[src/rtl/itlb_refill_if.sv]
// Bundle of the refill walker's request, memory-read and TLB-write signals.
interface itlb_refill_if #(
    parameter int unsigned CONFIG_AW          = 32,
    parameter int unsigned CONFIG_DW          = 32,
    parameter int unsigned CONFIG_P_PAGE_SIZE = 13,
    parameter int unsigned CONFIG_ITLB_P_SETS = 7
);
    localparam int unsigned VPN_DW = CONFIG_AW - CONFIG_P_PAGE_SIZE;

    logic                          start;
    logic [VPN_DW-1:0]             vpn;
    logic [CONFIG_AW-1:0]          ptbr;
    logic                          abort;
    logic                          busy;
    logic                          done;
    logic                          fault;
    logic                          mem_req;
    logic [CONFIG_AW-1:0]          mem_addr;
    logic                          mem_ready;
    logic                          mem_rvalid;
    logic [CONFIG_DW-1:0]          mem_rdata;
    logic                          msr_imm_tlbl_we;
    logic [CONFIG_ITLB_P_SETS-1:0] msr_imm_tlbl_idx;
    logic [CONFIG_DW-1:0]          msr_imm_tlbl_nxt;
    logic                          msr_imm_tlbh_we;
    logic [CONFIG_ITLB_P_SETS-1:0] msr_imm_tlbh_idx;
    logic [CONFIG_DW-1:0]          msr_imm_tlbh_nxt;

    // Walker side
    modport master (
        input  start, vpn, ptbr, abort, mem_ready, mem_rvalid, mem_rdata,
        output busy, done, fault, mem_req, mem_addr,
               msr_imm_tlbl_we, msr_imm_tlbl_idx, msr_imm_tlbl_nxt,
               msr_imm_tlbh_we, msr_imm_tlbh_idx, msr_imm_tlbh_nxt
    );

    // Requester / memory / TLB side
    modport slave (
        output start, vpn, ptbr, abort, mem_ready, mem_rvalid, mem_rdata,
        input  busy, done, fault, mem_req, mem_addr,
               msr_imm_tlbl_we, msr_imm_tlbl_idx, msr_imm_tlbl_nxt,
               msr_imm_tlbh_we, msr_imm_tlbh_idx, msr_imm_tlbh_nxt
    );
endinterface

[src/rtl/itlb_refill.sv]
// Two-level hardware page-table walker that refills one ITLB entry on a miss.
module itlb_refill #(
    parameter int unsigned CONFIG_AW          = 32,
    parameter int unsigned CONFIG_DW          = 32,
    parameter int unsigned CONFIG_P_PAGE_SIZE = 13,
    parameter int unsigned CONFIG_ITLB_P_SETS = 7
) (
    input  logic             clk,
    input  logic             rst,
    itlb_refill_if.master    bus
);
    localparam int unsigned VPN_DW    = CONFIG_AW - CONFIG_P_PAGE_SIZE;
    localparam int unsigned L2_IDX_W  = 10;
    localparam int unsigned PTBR_HI_W = CONFIG_AW - 11;
    localparam int unsigned PDE_HI_W  = CONFIG_DW - 12;

    typedef enum logic [2:0] {
        S_IDLE, S_L1_REQ, S_L1_WAIT, S_L2_REQ, S_L2_WAIT, S_FILL, S_FAULT, S_DRAIN
    } state_t;

    state_t                        state_q, state_d;
    logic [VPN_DW-1:0]             vpn_q, vpn_d;
    logic [PTBR_HI_W-1:0]          ptbr_q, ptbr_d;
    logic [PDE_HI_W-1:0]           pde_q, pde_d;
    logic [CONFIG_DW-1:0]          pte_q, pte_d;
    logic                          busy_q, busy_d;
    logic                          done_q, done_d;
    logic                          fault_q, fault_d;
    logic                          mem_req_q, mem_req_d;
    logic [CONFIG_AW-1:0]          mem_addr_q, mem_addr_d;
    logic                          we_q, we_d;
    logic [CONFIG_ITLB_P_SETS-1:0] idx_q, idx_d;
    logic [CONFIG_DW-1:0]          tlbl_nxt_q, tlbl_nxt_d;
    logic [CONFIG_DW-1:0]          tlbh_nxt_q, tlbh_nxt_d;
    logic                          mem_accept_c;
    logic                          unused_ptbr_lo;

    assign mem_accept_c   = mem_req_q & bus.mem_ready;
    assign unused_ptbr_lo = ^bus.ptbr[10:0];

    // Walk sequencing plus registered outputs derived from the next state
    always_comb begin
        state_d = state_q;
        vpn_d   = vpn_q;
        ptbr_d  = ptbr_q;
        pde_d   = pde_q;
        pte_d   = pte_q;

        case (state_q)
            S_IDLE: begin
                if (bus.start) begin
                    vpn_d   = bus.vpn;
                    ptbr_d  = bus.ptbr[CONFIG_AW-1:11];
                    state_d = S_L1_REQ;
                end
            end
            S_L1_REQ, S_L2_REQ: begin
                // An accepted request still owes a response, so an abort must drain it
                if (bus.abort)        state_d = mem_accept_c ? S_DRAIN : S_IDLE;
                else if (mem_accept_c) state_d = (state_q == S_L1_REQ) ? S_L1_WAIT : S_L2_WAIT;
            end
            S_L1_WAIT: begin
                if (bus.abort) begin
                    state_d = bus.mem_rvalid ? S_IDLE : S_DRAIN;
                end else if (bus.mem_rvalid) begin
                    if (bus.mem_rdata[0]) begin
                        pde_d   = bus.mem_rdata[CONFIG_DW-1:12];
                        state_d = S_L2_REQ;
                    end else begin
                        state_d = S_FAULT;
                    end
                end
            end
            S_L2_WAIT: begin
                if (bus.abort) begin
                    state_d = bus.mem_rvalid ? S_IDLE : S_DRAIN;
                end else if (bus.mem_rvalid) begin
                    if (bus.mem_rdata[0]) begin
                        pte_d   = bus.mem_rdata;
                        state_d = S_FILL;
                    end else begin
                        state_d = S_FAULT;
                    end
                end
            end
            S_FILL, S_FAULT: state_d = S_IDLE;
            S_DRAIN: begin
                if (bus.mem_rvalid) state_d = S_IDLE;
            end
            default: state_d = S_IDLE;
        endcase

        busy_d     = (state_d != S_IDLE);
        done_d     = (state_d == S_FILL) || (state_d == S_FAULT);
        fault_d    = (state_d == S_FAULT);
        we_d       = (state_d == S_FILL);
        mem_req_d  = (state_d == S_L1_REQ) || (state_d == S_L2_REQ);
        mem_addr_d = (state_d == S_L2_REQ)
                   ? {pde_d, vpn_d[L2_IDX_W-1:0], 2'b00}
                   : {ptbr_d, vpn_d[VPN_DW-1:L2_IDX_W], 2'b00};
        idx_d      = vpn_d[CONFIG_ITLB_P_SETS-1:0];
        tlbl_nxt_d = {vpn_d, 12'b0, 1'b1};
        tlbh_nxt_d = pte_d;
    end

    // State, captured walk context and output registers
    always_ff @(posedge clk) begin
        if (rst) begin
            state_q    <= S_IDLE;
            vpn_q      <= '0;
            ptbr_q     <= '0;
            pde_q      <= '0;
            pte_q      <= '0;
            busy_q     <= 1'b0;
            done_q     <= 1'b0;
            fault_q    <= 1'b0;
            mem_req_q  <= 1'b0;
            mem_addr_q <= '0;
            we_q       <= 1'b0;
            idx_q      <= '0;
            tlbl_nxt_q <= '0;
            tlbh_nxt_q <= '0;
        end else begin
            state_q    <= state_d;
            vpn_q      <= vpn_d;
            ptbr_q     <= ptbr_d;
            pde_q      <= pde_d;
            pte_q      <= pte_d;
            busy_q     <= busy_d;
            done_q     <= done_d;
            fault_q    <= fault_d;
            mem_req_q  <= mem_req_d;
            mem_addr_q <= mem_addr_d;
            we_q       <= we_d;
            idx_q      <= idx_d;
            tlbl_nxt_q <= tlbl_nxt_d;
            tlbh_nxt_q <= tlbh_nxt_d;
        end
    end

    assign bus.busy             = busy_q;
    assign bus.done             = done_q;
    assign bus.fault            = fault_q;
    assign bus.mem_req          = mem_req_q;
    assign bus.mem_addr         = mem_addr_q;
    assign bus.msr_imm_tlbl_we  = we_q;
    assign bus.msr_imm_tlbl_idx = idx_q;
    assign bus.msr_imm_tlbl_nxt = tlbl_nxt_q;
    assign bus.msr_imm_tlbh_we  = we_q;
    assign bus.msr_imm_tlbh_idx = idx_q;
    assign bus.msr_imm_tlbh_nxt = tlbh_nxt_q;
endmodule

[src/flat_wrapper.sv]
// flat-port wrapper written by rule: the top's interface ports become plain ports
module itlb_refill_flat 
#(
    parameter int unsigned CONFIG_AW          = 32,
    parameter int unsigned CONFIG_DW          = 32,
    parameter int unsigned CONFIG_P_PAGE_SIZE = 13,
    parameter int unsigned CONFIG_ITLB_P_SETS = 7
)
  (clk, rst, bus_start, bus_vpn, bus_ptbr, bus_abort, bus_mem_ready, bus_mem_rvalid, bus_mem_rdata, bus_busy, bus_done, bus_fault, bus_mem_req, bus_mem_addr, bus_msr_imm_tlbl_we, bus_msr_imm_tlbl_idx, bus_msr_imm_tlbl_nxt, bus_msr_imm_tlbh_we, bus_msr_imm_tlbh_idx, bus_msr_imm_tlbh_nxt);
  itlb_refill_if #(.CONFIG_AW(CONFIG_AW), .CONFIG_DW(CONFIG_DW), .CONFIG_P_PAGE_SIZE(CONFIG_P_PAGE_SIZE), .CONFIG_ITLB_P_SETS(CONFIG_ITLB_P_SETS)) bus_i ();
  input  logic clk;
  input  logic rst;
  input wire logic [$bits(bus_i.start)-1:0] bus_start;
  input wire logic [$bits(bus_i.vpn)-1:0] bus_vpn;
  input wire logic [$bits(bus_i.ptbr)-1:0] bus_ptbr;
  input wire logic [$bits(bus_i.abort)-1:0] bus_abort;
  input wire logic [$bits(bus_i.mem_ready)-1:0] bus_mem_ready;
  input wire logic [$bits(bus_i.mem_rvalid)-1:0] bus_mem_rvalid;
  input wire logic [$bits(bus_i.mem_rdata)-1:0] bus_mem_rdata;
  output wire logic [$bits(bus_i.busy)-1:0] bus_busy;
  output wire logic [$bits(bus_i.done)-1:0] bus_done;
  output wire logic [$bits(bus_i.fault)-1:0] bus_fault;
  output wire logic [$bits(bus_i.mem_req)-1:0] bus_mem_req;
  output wire logic [$bits(bus_i.mem_addr)-1:0] bus_mem_addr;
  output wire logic [$bits(bus_i.msr_imm_tlbl_we)-1:0] bus_msr_imm_tlbl_we;
  output wire logic [$bits(bus_i.msr_imm_tlbl_idx)-1:0] bus_msr_imm_tlbl_idx;
  output wire logic [$bits(bus_i.msr_imm_tlbl_nxt)-1:0] bus_msr_imm_tlbl_nxt;
  output wire logic [$bits(bus_i.msr_imm_tlbh_we)-1:0] bus_msr_imm_tlbh_we;
  output wire logic [$bits(bus_i.msr_imm_tlbh_idx)-1:0] bus_msr_imm_tlbh_idx;
  output wire logic [$bits(bus_i.msr_imm_tlbh_nxt)-1:0] bus_msr_imm_tlbh_nxt;
  assign bus_i.start = bus_start;
  assign bus_i.vpn = bus_vpn;
  assign bus_i.ptbr = bus_ptbr;
  assign bus_i.abort = bus_abort;
  assign bus_i.mem_ready = bus_mem_ready;
  assign bus_i.mem_rvalid = bus_mem_rvalid;
  assign bus_i.mem_rdata = bus_mem_rdata;
  assign bus_busy = bus_i.busy;
  assign bus_done = bus_i.done;
  assign bus_fault = bus_i.fault;
  assign bus_mem_req = bus_i.mem_req;
  assign bus_mem_addr = bus_i.mem_addr;
  assign bus_msr_imm_tlbl_we = bus_i.msr_imm_tlbl_we;
  assign bus_msr_imm_tlbl_idx = bus_i.msr_imm_tlbl_idx;
  assign bus_msr_imm_tlbl_nxt = bus_i.msr_imm_tlbl_nxt;
  assign bus_msr_imm_tlbh_we = bus_i.msr_imm_tlbh_we;
  assign bus_msr_imm_tlbh_idx = bus_i.msr_imm_tlbh_idx;
  assign bus_msr_imm_tlbh_nxt = bus_i.msr_imm_tlbh_nxt;
  itlb_refill #(.CONFIG_AW(CONFIG_AW), .CONFIG_DW(CONFIG_DW), .CONFIG_P_PAGE_SIZE(CONFIG_P_PAGE_SIZE), .CONFIG_ITLB_P_SETS(CONFIG_ITLB_P_SETS)) u_core (.clk(clk), .rst(rst), .bus(bus_i));
endmodule
[config.mk]
export PLATFORM = asap7
export DESIGN_NAME = itlb_refill_flat
export DESIGN_NICKNAME = d
export VERILOG_FILES = /design/src/rtl/itlb_refill_if.sv /design/src/rtl/itlb_refill.sv /design/src/flat_wrapper.sv
export SDC_FILE = /design/constraint.sdc
export NUM_CORES = 1
export LEC_CHECK = 0
export BUFFER_PORTS_ARGS = -buffer_cell BUFx2_ASAP7_75t_R
export CORE_ASPECT_RATIO = 1.1
export CORE_MARGIN = 1.2
export CORE_UTILIZATION = 30
export CORNER = WC
export CTS_BUF_LIST = BUFx16f_ASAP7_75t_R
export DETAILED_ROUTE_END_ITERATION = 10
export PLACE_DENSITY = 0.65
export SLEW_MARGIN = 30
export SYNTH_ARGS = -nofsm -noshare
export SYNTH_HDL_FRONTEND = slang
export SYNTH_SLANG_ARGS = --single-unit
[constraint.sdc]
# times in ps, capacitances in fF
create_clock -name clk -period 715 [get_ports clk]
set_input_delay 143 -clock clk [delete_from_list [all_inputs] [get_ports clk]]
set_output_delay 143 -clock clk [all_outputs]
set_load 3 [all_outputs]
==> Word level (Yosys, flattened, before mapping) <==
Cells that the tools add are included.
{ "classes": {"mux": 24, "eq_ne": 11, "n_reduce_logical": 7, "n_bitwise": 2} }
{ "ops": {"columns": ["op", "n"], "rows": [
  ["$mux 20", 4],
  ["$mux 21", 2],
  ["$mux 19", 2],
  ["$mux 3", 12],
  ["$mux 32", 1],
  ["$eq 3x3->1 const B", 6],
  ["$pmux 3 s6", 1],
  ["$eq 3x2->1 const B", 3],
  ["$eq 3x1->1 const B", 2],
  ["$reduce_and 4->1", 1],
  ["$reduce_or 2->1", 2],
  ["$logic_not 3->1", 1],
  ["$reduce_bool 3->1", 1],
  ["$logic_or 1x1->1", 2],
  ["$mux 2", 1],
  ["$and 1x1->1", 1],
  ["$mux 1", 1],
  ["$not 1->1", 1]
]} }
{ "totals": {"input_bits": 89, "regBits": 152, "output_inout_bits": 116, "word_cells": 57} }

==> Longest topological paths before layout <==
Gate-level depths: netlist of the first run.
{ "logic_depth": {"depth_word": 7, "ltp_mapped": 9, "mapped_depth_nobuf": 6} }

==> Worst setup path before layout of the first run <==
Ideal clock, no wire load.
{ "synth_path": {"kind": "input-to-reg", "start": "input port bus_abort", "end": "register u_core.done_q, in the netlist u_core.bus.done", "n_path_buf": 3, "setup_time_ps": 30.0, "path_slack_ps": 232.7, "path_stages": 9, "arrival_time_ps": 452.4, "t_required_ps": 685.0, "path_cell_list": "INVx2 -> AND3x1 -> BUFx3 -> OA211x2 -> OR3x1 -> BUFx6f -> BUFx6f -> OR4x1 -> OAI21x1"} }
{ "synth_between": {"elab_chain_cells": 4, "word_cells_on_any_way": 7, "classes_between": "eq/ne: 2; mux: 4; reduce/logical: 1"} }
{ "synth_lines": {"columns": ["element", "line", "rtl"], "rows": [
  ["start, declared", "flat_wrapper.sv:16", "input wire logic [$bits(bus_i.abort)-1:0] bus_abort;"],
  ["$mux 3, on equally long branches", "itlb_refill.sv:75, itlb_refill.sv:59, itlb_refill.sv:63", null],
  ["$pmux 3 s6 (*)", "itlb_refill.sv:49", "case (state_q)"],
  ["$eq 3x3->1", "itlb_refill.sv:94", "done_d = (state_d == S_FILL) || (state_d == S_FAULT);"],
  ["$logic_or 1x1->1 (*)", "itlb_refill.sv:94", null],
  ["end signal, assigned", "itlb_refill.sv:130", "done_q <= done_d;"],
  ["end, declared", "itlb_refill.sv:27", "logic done_q, done_d;"]
]} }
Every way passes the cells marked *; elsewhere a longest branch is shown, timed or not.
A chain may end at the register's enable or synchronous reset.

==> Worst setup path in the final report of the first run <==
{ "layout_path": {"start": "register u_core.state_q[0]", "end": "register u_core.mem_addr_q[30], in the netlist u_core.bus.mem_addr[30]"} }
{ "layout_between": {"elab_chain_cells": 7, "word_cells_on_any_way": 24, "classes_between": "eq/ne: 8; mux: 13; reduce/logical: 3"} }
{ "layout_lines": {"columns": ["element", "line", "rtl"], "rows": [
  ["start, declared", "itlb_refill.sv:21", "state_t state_q, state_d;"],
  ["start signal, assigned", "itlb_refill.sv:124", "state_q <= state_d;"],
  ["$eq 3x1->1", "itlb_refill.sv:49, itlb_refill.sv:60", null],
  ["$mux 3 (2 in a row)", "itlb_refill.sv:60", "else if (mem_accept_c) state_d = (state_q == S_L1_REQ) ? S_L1_WAIT : S_L2_WAIT;"],
  ["$mux 3", "itlb_refill.sv:59", "if (bus.abort) state_d = mem_accept_c ? S_DRAIN : S_IDLE;"],
  ["$pmux 3 s6", "itlb_refill.sv:49", null],
  ["$eq 3x2->1", "itlb_refill.sv:98", "mem_addr_d = (state_d == S_L2_REQ)"],
  ["$mux 32 (*)", "itlb_refill.sv:99", "? {pde_d, vpn_d[L2_IDX_W-1:0], 2'b00}"],
  ["end signal, assigned", "itlb_refill.sv:133", "mem_addr_q <= mem_addr_d;"],
  ["end, declared", "itlb_refill.sv:30", "logic [CONFIG_AW-1:0] mem_addr_q, mem_addr_d;"]
]} }
Marked as above.

==> flow_summary.json, run 1 <==
{
  "grt_pass1_wl_microns": 2909,
  "detailedPlace.worstSlack_ps": 131.7,
  "crit_fanout": 29,
  "initial_utilization": 0.3048,
  "io_buffers": 179,
  "clk_pin_slew_ps": 16,
  "viasPerCell": 6.406,
  "fin_cells": 909,
  "fillers": 1327,
  "grt_start_max_net_pins": 67,
  "die_w_microns": 18.52,
  "core-area_sq_um": 281.5,
  "root_buffer": "BUFx16f",
  "crit_path_top_delay_cell": "DFFHQNx1",
  "tightest_slew_ps": 181.3,
  "detail-route-antenna-nets": 0,
  "postCtsHoldBufs": 0,
  "wl_microns": 1937,
  "syn_area_sq_um": 85.80,
  "grt_overflow_total": 0,
  "grt_usage": 0.06175,
  "power_density_nw_per_um2": 4994,
  "status": "complete, no violations",
  "cp-start-kind": "flop",
  "route.detailed.drc": 0,
  "drive_gt1_frac": 0.4493,
  "numCtsBuffers": 17,
  "ys_ff_latch": 131,
  "wl_per_cell_microns": 2.131,
  "rsz0062_at_grt": "no",
  "cts_tree": "done",
  "seq_area_sq_um": 38.20,
  "nets": 855,
  "end_kind": "flop",
  "finalCritPeriodShare": 0.7287,
  "first_pass_iters": 4,
  "synthCells": 705,
  "power_leakage_nw": 1336,
  "ys_warn_count": 1,
  "rows": 65,
  "slowest_delay_ps": 106,
  "syn_area_per_cell_sq_um": 0.1217,
  "multiInputGateArea_sq_um": 29.12,
  "fin_skew_ps": 6.265,
  "place_congestion": 0.5251,
  "hp-start": "u_core.bus.msr_imm_tlbh_nxt[0]",
  "cts_setup_buffers": 0,
  "cap_violations": 0,
  "grt_pass1_vias": 5450,
  "first_iter_violations": 118,
  "die_area_sq_um": 373.0,
  "placed_cells": 873,
  "ios": 205,
  "ys_seq_area_frac": 0.4452,
  "fmax_mhz": 1919,
  "critical_path.cell_chain": "INVx1 -> AO211x2 -> AO32x1 -> AOI221x1 -> BUFx3 -> AND4x1 -> AO21x1",
  "vias": 5823,
  "ys_types": 29,
  "clock_path_buffers": 2,
  "hp-class": "reg -> reg",
  "setup.worst_path.start": "u_core.state_q[0]",
  "ys.flop_type": "DFFHQNx1",
  "crit_type": "reg -> reg",
  "cts_resized": 0,
  "finalSetupTns_ps": 0,
  "syn_to_final_growth_pct": 16.36,
  "report.final.setup_viol": 0,
  "insertion_delay_ps": 82,
  "die_y_microns": 20.14,
  "hold_viol_final": 0,
  "arrival_ps": 579,
  "setup_ws_ps": 194.0,
  "maxSlewViolCount": 0,
  "clkSinkCount": 131,
  "rrSetupSlack_ps": 194,
  "maxSlewHeadroom": 0.4334,
  "dp_hpwl_microns": 1405,
  "r2r-start": "u_core.state_q[0]",
  "cp.required_ps": 773,
  "vdd.ir_drop.worst_uv": 2093,
  "htreeDepth": 4,
  "n_antenna_cell": 0,
  "synthArstFlopShare": 0,
  "period_needed_ps": 521.0
}
[registers in the layout, summed over array words and instances, names as in the netlist]
signal	cells
u_core.bus.busy	1
u_core.bus.done	1
u_core.bus.fault	1
u_core.bus.mem_addr	30
u_core.bus.mem_req	1
u_core.bus.msr_imm_tlbh_nxt	32
u_core.bus.msr_imm_tlbh_we	1
u_core.bus.msr_imm_tlbl_nxt	20
u_core.pde_q	20
u_core.ptbr_q	21
u_core.state_q	3
[path summary, 6_finish.rpt]
| kind | endpoint | depth (start not counted) |
|---|---|---|
| max | u_core.bus.mem_addr[30] | 7 |
| min | u_core.bus.msr_imm_tlbh_nxt[0] | 1 |
| max reg2reg | u_core.bus.mem_addr[30] | 7 |
| min reg2reg | u_core.bus.msr_imm_tlbh_nxt[0] | 1 |
[logic make-up after synthesis]
group,share of synthesized area
AOI/OAI and AO/OA,0.2302
xor gates and xnor gates,0.001869
buffers and inverters,0.2150
DFF,0.4452
other,0.0005098
and+or+nand+nor,0.1072
[layout make-up]
cell class                      instances  area share
Tie cell                               14    0.006133
Timing Repair Buffer                  197      0.1535
Tap cell                              130     0.03797
Clock buffer                           21     0.06746
Multi-Input combinational cell        287      0.2916
Inverter                              118     0.05257
Sequential cell                       131      0.3826
Clock inverter                         11    0.008178
[per-layer routing]
| metal | global-route usage | routed length [microns] |
|---|---|---|
| M7 | 0 | 0 |
| M6 | 0 | 0 |
| M5 | 0.03562 | 168 |
| M4 | 0.02994 | 189 |
| M3 | 0.1077 | 819 |
| M2 | 0.1329 | 759 |
[cell usage in the layout (no fill, tap or decap), types with 2 or more instances in the layout]
cell / instances
BUFx2: 187
DFFHQNx1: 131
INVx1: 113
OA211x2: 94
AO21x1: 77
NAND2x1: 44
AND4x1: 30
BUFx16f: 23
TIELOx1: 14
INVx2: 8
AND2x2: 8
AND3x1: 8
INVx3: 6
AO21x2: 6
OA21x2: 5
BUFx3: 4
OR4x1: 3
OR3x1: 2
BUFx12: 2
[power by group]
group          leakage, nW  internal, mW  total (mW)  switching, mW
sequential             352         0.186       0.191        0.00436
clock                  161         0.161       0.243         0.0821
combinational          823        0.0282      0.0640         0.0350
[critical path: cells and delay by family, from the launching register on]
family          cells  cell delay (ps)
compound gates      4              178
buf+inv             2              128
flops               1              106
simple gates        1               71
[Yosys cell counts, types with 2 or more instances]
| cell | instances | area [sq um] |
|---|---|---|
| AND2x2 | 8 | 0.6998 |
| AO21x1 | 77 | 6.736 |
| NAND2x1 | 44 | 3.849 |
| DFFHQNx1 | 131 | 38.20 |
| BUFx2 | 131 | 9.550 |
| INVx2 | 4 | 0.2333 |
| AND4x1 | 30 | 3.062 |
| AO21x2 | 6 | 0.6124 |
| OR4x1 | 3 | 0.3062 |
| INVx1 | 114 | 4.986 |
| OA211x2 | 94 | 10.96 |
| AND3x1 | 8 | 0.6998 |
| OA21x2 | 5 | 0.5103 |
| BUFx4f | 3 | 0.3499 |
| BUFx6f | 3 | 0.4374 |
| OR3x1 | 2 | 0.1750 |
| BUFx3 | 30 | 2.624 |
[per-stage QoR]
step | utilization | cell area, sq um | power [mW] | hold WS, ps
floorplan | - | 86.37 | 0.2497 | 75.07
global placement | 0.3232 | 90.98 | 0.2579 | 78.29
detailed placement | 0.3255 | 91.62 | 0.2594 | 79.79
CTS | 0.3523 | 99.17 | 0.5014 | 79.88
global route | 0.3547 | 99.84 | 0.5121 | 81.54
finish | 0.3547 | 99.84 | 0.4986 | 79.08
Note: power is estimated with default switching activity, not from simulation.
==> inputs of run 2 (changes only) <==
--- a/config.mk
+++ b/config.mk
@@ -12,7 +12,7 @@
 export CORNER = WC
 export CTS_BUF_LIST = BUFx16f_ASAP7_75t_R
 export DETAILED_ROUTE_END_ITERATION = 10
-export PLACE_DENSITY = 0.65
+export PLACE_DENSITY = 0.66
 export SLEW_MARGIN = 30
 export SYNTH_ARGS = -nofsm -noshare
 export SYNTH_HDL_FRONTEND = slang
==> constraint.sdc (replaced) <==
# times in ps, capacitances in fF
create_clock -name clk -period 477 [get_ports clk]
set_input_delay 95.4 -clock clk [delete_from_list [all_inputs] [get_ports clk]]
set_output_delay 95.4 -clock clk [all_outputs]
set_load 3 [all_outputs]
==> run 2 against run 1 <==
  * Power up 40%
  * Utilization up 0.083 points
  * Clock-buffer cell count down 4
  * Critical path depth unchanged
  * Wire length down 0.83%
  * Via count down 1.1%
  * Critical endpoint is now u_core.bus.mem_addr[23]
==> flow_summary.json, run 2 (same netlist as run 1, synthesis figures left out) <==
{
  "power_density_nw_per_um2": 6968,
  "final_cell_mix": "BUFx2 (193), DFFHQNx1 (131), INVx1 (116)",
  "finalCritPeriodShare": 0.9645,
  "placed_cells": 888,
  "report.final.setup_viol": 0,
  "io_buffers": 179,
  "n_antenna_cell": 0,
  "vdd.ir_drop.worst_uv": 3085,
  "crit_type": "reg -> reg",
  "crit_family": "simple AND/OR/NAND/NOR gates",
  "crit_path_top_delay_cell": "DFFHQNx1",
  "wl_m4_microns": 184,
  "crit_fanout": 24,
  "wl_per_cell_microns": 2.077,
  "critical_path.cell_chain": "BUFx2 -> OR4x1 -> NAND2x1 -> OR3x1 -> BUFx6f -> AND4x1 -> AO21x1",
  "die_area_sq_um": 373.0,
  "cp-start-kind": "flop",
  "ios": 205,
  "period_needed_ps": 460.1,
  "die_y_microns": 20.14,
  "rows": 65,
  "grt_usage": 0.06114,
  "slowest_delay_ps": 99,
  "maxSlewHeadroom": 0.4362,
  "m2Wirelength_microns": 763,
  "hold_path_end": "u_core.bus.msr_imm_tlbh_nxt[0]",
  "rr_worst_depth": 7,
  "first_pass_iters": 4,
  "core-area_sq_um": 281.5,
  "p_int_mw": 0.5202,
  "route.detailed.drc": 0,
  "top_layer": "M5",
  "htreeDepth": 4,
  "numCtsBuffers": 17,
  "cts_tree": "done",
  "vias": 5760,
  "fmax_mhz": 2174,
  "clkSinkCount": 131,
  "viasPerCell": 6.227,
  "die_w_microns": 18.52,
  "hold_viol_final": 0,
  "maxSlewViolCount": 0,
  "detail-route-antenna-nets": 0,
  "rsz0062_at_grt": "no",
  "arrival_ps": 521,
  "route.m3.wl_microns": 808,
  "hp-class": "in -> reg",
  "insertion_delay_ps": 88,
  "tightest_slew_ps": 180.4,
  "hp-start": "rst",
  "status": "complete, no violations",
  "power_frac_clock": 0.451,
  "dp_hpwl_microns": 1430,
  "end_kind": "flop",
  "initial_utilization": 0.3048,
  "holdPathStages": 2,
  "fin_skew_ps": 10.20,
  "syn_to_final_growth_pct": 16.64,
  "grt_pass1_vias": 5336,
  "power.total_mw": 0.6973,
  "cap_violations": 0,
  "power_leakage_nw": 1349,
  "fin_cells": 925,
  "grt_overflow_total": 0,
  "finalSetupTns_ps": 0,
  "p_switching_mw": 0.1758,
  "wl_microns": 1921,
  "r2r-start": "u_core.state_q[2]",
  "cp.required_ps": 537,
  "final_common_cell": "BUFx2",
  "first_iter_violations": 133,
  "grt_start_max_net_pins": 56,
  "r2r-end": "u_core.bus.mem_addr[23]",
  "clock_path_buffers": 2,
  "largest_register_ffs": 32,
  "place_congestion": 0.5336,
  "root_buffer": "BUFx16f",
  "nets": 871,
  "grt_pass1_wl_microns": 2850,
  "drive_gt1_frac": 0.4579,
  "rrSetupSlack_ps": 17,
  "p_sw_frac": 0.2521,
  "p_seq_frac": 0.410,
  "path_buf_inv": 2,
  "clk_pin_slew_ps": 16,
  "comb_power_share": 0.139
}
## run 2: power groups by stage
stage | Combinational [mW] | Clock (mW) | Sequential (mW)
detailed placement | 0.0964 | 0 | 0.293
CTS | 0.0967 | 0.319 | 0.286
floorplan | 0.0815 | 0 | 0.292
global placement | 0.0962 | 0 | 0.292
finish | 0.0969 | 0.314 | 0.286
global route | 0.102 | 0.329 | 0.286
## run 2: cell type report
class	count	area, sq um
multi-input combinational	287	29.25
sequential	131	38.20
clock inverter	15	0.9477
tap	130	3.791
fill	1327	181.4
timing repair buffer	213	16.58
inverter	118	5.249
clock buffer	17	5.453
tie	14	0.6124
## run 2: metrics by stage
stage          worst slack [ps]  instance area [sq um]  utilization  hold slack (ps)
2_1_floorplan             26.95                  86.37            -            75.07
3_3_place_gp             -2.048                  93.06       0.3306            77.98
3_5_place_dp             -2.997                  93.06       0.3306            79.44
4_1_cts                   16.96                  99.46       0.3534            37.75
5_1_grt                   1.871                  100.1       0.3556            39.76
6_report                  16.92                  100.1       0.3556            41.97
## run 2: timing repair
action                     in CTS  in global routing
hold buffers                    0                  0
setup buffers                   0                  4
resized for setup               0                  3
hold endpoints to repair        0                  0
setup endpoints to repair       0                 13
## run 2: layer usage
layer | vias up | GRT usage
M3 | 360 | 0.1053
M5 | 0 | 0.03541
M1 | 2345 | -
M2 | 2918 | 0.1343
M6 | 0 | 0
M7 | - | 0
M4 | 137 | 0.02817
## run 2: worst max path at each step
| stage | slack, ps | cells after the start | endpoint | startpoint |
|---|---|---|---|---|
| after detailed placement | -3 | 9 | u_core.bus.mem_addr[14] | bus_abort |
| after global routing | 2 | 8 | u_core.bus.done | u_core.state_q[2] |
| final | 17 | 7 | u_core.bus.mem_addr[23] | u_core.state_q[2] |
| after floorplan | 27 | 7 | u_core.bus.done | u_core.state_q[0] |
| after global placement | -2 | 9 | u_core.bus.mem_addr[12] | bus_abort |
| after CTS | 17 | 8 | u_core.bus.mem_addr[15] | u_core.state_q[2] |
==> inputs of run 3 (changes only) <==
--- a/config.mk
+++ b/config.mk
@@ -8,11 +8,11 @@
 export BUFFER_PORTS_ARGS = -buffer_cell BUFx2_ASAP7_75t_R
 export CORE_ASPECT_RATIO = 1.1
 export CORE_MARGIN = 1.2
-export CORE_UTILIZATION = 30
+export CORE_UTILIZATION = 48
 export CORNER = WC
 export CTS_BUF_LIST = BUFx16f_ASAP7_75t_R
 export DETAILED_ROUTE_END_ITERATION = 10
-export PLACE_DENSITY = 0.66
+export PLACE_DENSITY = 0.87
 export SLEW_MARGIN = 30
 export SYNTH_ARGS = -nofsm -noshare
 export SYNTH_HDL_FRONTEND = slang
==> run 3 against run 2 <==
  * Clock skew down 3.9 ps
  * Critical path depth unchanged
  * Die area down 33%
  * Flip-flop and latch count unchanged
  * Design area down 1.6%
  * Clock power up 2%
  * Power up 0.78%
  * Critical path type unchanged
  * Critical endpoint is now u_core.bus.done
  * Highest routed layer unchanged
==> flow_summary.json, run 3 (same netlist as run 1, synthesis figures left out) <==
{
  "status": "complete, no violations",
  "dp_hpwl_microns": 1268,
  "arrival_ps": 512,
  "nets": 865,
  "period_needed_ps": 458.5,
  "crit_type": "reg -> reg",
  "n_antenna_cell": 0,
  "clkSinkCount": 131,
  "io_buffers": 179,
  "power_density_nw_per_um2": 7135,
  "die_w_microns": 15.15,
  "p_sw_frac": 0.2436,
  "maxSlewHeadroom": 0.3690,
  "route.detailed.drc": 0,
  "first_iter_violations": 125,
  "slowest_delay_ps": 91,
  "wl_microns": 1701,
  "report.final.setup_viol": 0,
  "ios": 205,
  "comb_power_share": 0.137,
  "hold_viol_final": 0,
  "grt_usage": 0.08257,
  "htreeDepth": 4,
  "root_buffer": "BUFx16f",
  "final_common_cell": "BUFx2",
  "p_int_mw": 0.5303,
  "cap_violations": 0,
  "core-area_sq_um": 174.7,
  "crit_fanout": 5,
  "final_cell_mix": "BUFx2 (194), DFFHQNx1 (131), INVx1 (116)",
  "drive_gt1_frac": 0.4525,
  "vias": 5777,
  "die_area_sq_um": 248.7,
  "detail-route-antenna-nets": 0,
  "p_seq_frac": 0.408,
  "initial_utilization": 0.4910,
  "cts_resized": 0,
  "power.total_mw": 0.7028,
  "clk_pin_slew_ps": 16,
  "power_frac_clock": 0.456,
  "fillers": 836,
  "grt_pass1_wl_microns": 2627,
  "fin_skew_ps": 6.279,
  "finalSetupTns_ps": 0,
  "insertion_delay_ps": 80,
  "numCtsBuffers": 17,
  "critical_path.cell_chain": "BUFx2 -> XOR2x2 -> OA211x2 -> OR3x1 -> BUFx6f -> OR4x1 -> OAI21x1",
  "cp.required_ps": 531,
  "p_switching_mw": 0.1712,
  "maxSlewViolCount": 0,
  "rsz0062_at_grt": "yes",
  "finalCritPeriodShare": 0.9611,
  "die_y_microns": 16.42,
  "grt_overflow_total": 0,
  "crit_path_top_delay_cell": "DFFHQNx1",
  "grt_start_max_net_pins": 67,
  "wl_per_cell_microns": 1.909,
  "cts_tree": "done",
  "syn_to_final_growth_pct": 14.80,
  "first_pass_iters": 4,
  "hp-class": "in -> reg",
  "viasPerCell": 6.484,
  "fmax_mhz": 2181,
  "largest_register_ffs": 32,
  "clock_path_buffers": 2,
  "rows": 51,
  "power_leakage_nw": 1322,
  "place_congestion": 0.5243,
  "cp-start-kind": "flop",
  "tightest_slew_ps": 201.9,
  "grt_pass1_vias": 5464,
  "vdd.ir_drop.worst_uv": 2943,
  "end_kind": "flop"
}
## run 3: cell types whose count changed in the layout (fill, tap and decap cells not counted), moves of 2 or more
| cell | previous run | this run |
|---|---|---|
| INVx3 | 3 | 7 |
| INVx5 | 2 | 0 |
| BUFx6f | 12 | 7 |
| INVx2 | 12 | 9 |
## run 3: cell type report
cell class	count	area [sq um]	share of cell area
Inverter	118	5.249	0.05329
Multi-Input combinational cell	287	29.12	0.2956
Tap cell	102	2.974	0.03020
Timing Repair Buffer	207	15.72	0.1596
Clock inverter	14	0.8602	0.008733
Clock buffer	18	5.774	0.05861
Sequential cell	131	38.20	0.3878
Tie cell	14	0.6124	0.006217
## run 3: through the flow
stage                     setup WS (ps)  cell area (sq um)    util  hold slack (ps)  instances
after floorplan                   26.95              86.37       -            75.07        718
after global placement            3.407              91.80  0.5253            79.07        858
after detailed placement        -0.8439              91.80  0.5253            79.26        858
after CTS                         14.10              98.43  0.5633            45.45        890
after global routing             -1.843              98.50  0.5637            45.79        891
final                             18.55              98.50  0.5637            49.50        891
## run 3: worst max-delay path: cells and delay by family (launching register included)
kind | cells | cell delay [ps]
simple gates | 2 | 136
flops | 1 | 91
buf+inv | 2 | 90
compound gates | 2 | 70
xor+xnor | 1 | 43
## run 3: power by group through the flow
stage / Clock, mW / Combinational [mW] / Sequential (mW)
2_1_floorplan: 0 / 0.0815 / 0.292
3_3_place_gp: 0 / 0.0953 / 0.292
3_5_place_dp: 0 / 0.0961 / 0.293
4_1_cts: 0.323 / 0.0965 / 0.287
5_1_grt: 0.335 / 0.101 / 0.287
6_report: 0.320 / 0.0960 / 0.287
## run 3: final timing paths
path / from / endpoint / slack (ps) / depth (start not counted)
max: u_core.state_q[2] / u_core.bus.done / 19 / 7
min reg2reg: u_core.bus.msr_imm_tlbh_nxt[0] / u_core.bus.msr_imm_tlbh_nxt[0] / 80 / 1
min: rst / u_core.bus.msr_imm_tlbh_nxt[0] / 50 / 2
max reg2reg: u_core.state_q[2] / u_core.bus.done / 19 / 7
## run 3: timing repair
item,CTS,global route
setup buffers,0,1
hold endpoints to repair,0,0
setup endpoints to repair,0,13
hold buffers,0,0
## run 3: per-layer routing
layer | share of wire | vias up | GRT usage | wire, microns
M1 | - | 2334 | - | -
M2 | 0.39 | 2934 | 0.1847 | 661
M3 | 0.42 | 392 | 0.1417 | 706
M4 | 0.12 | 117 | 0.04214 | 203
M5 | 0.076 | 0 | 0.04168 | 130
M6 | 0 | 0 | 0 | 0
M7 | 0 | - | 0 | 0
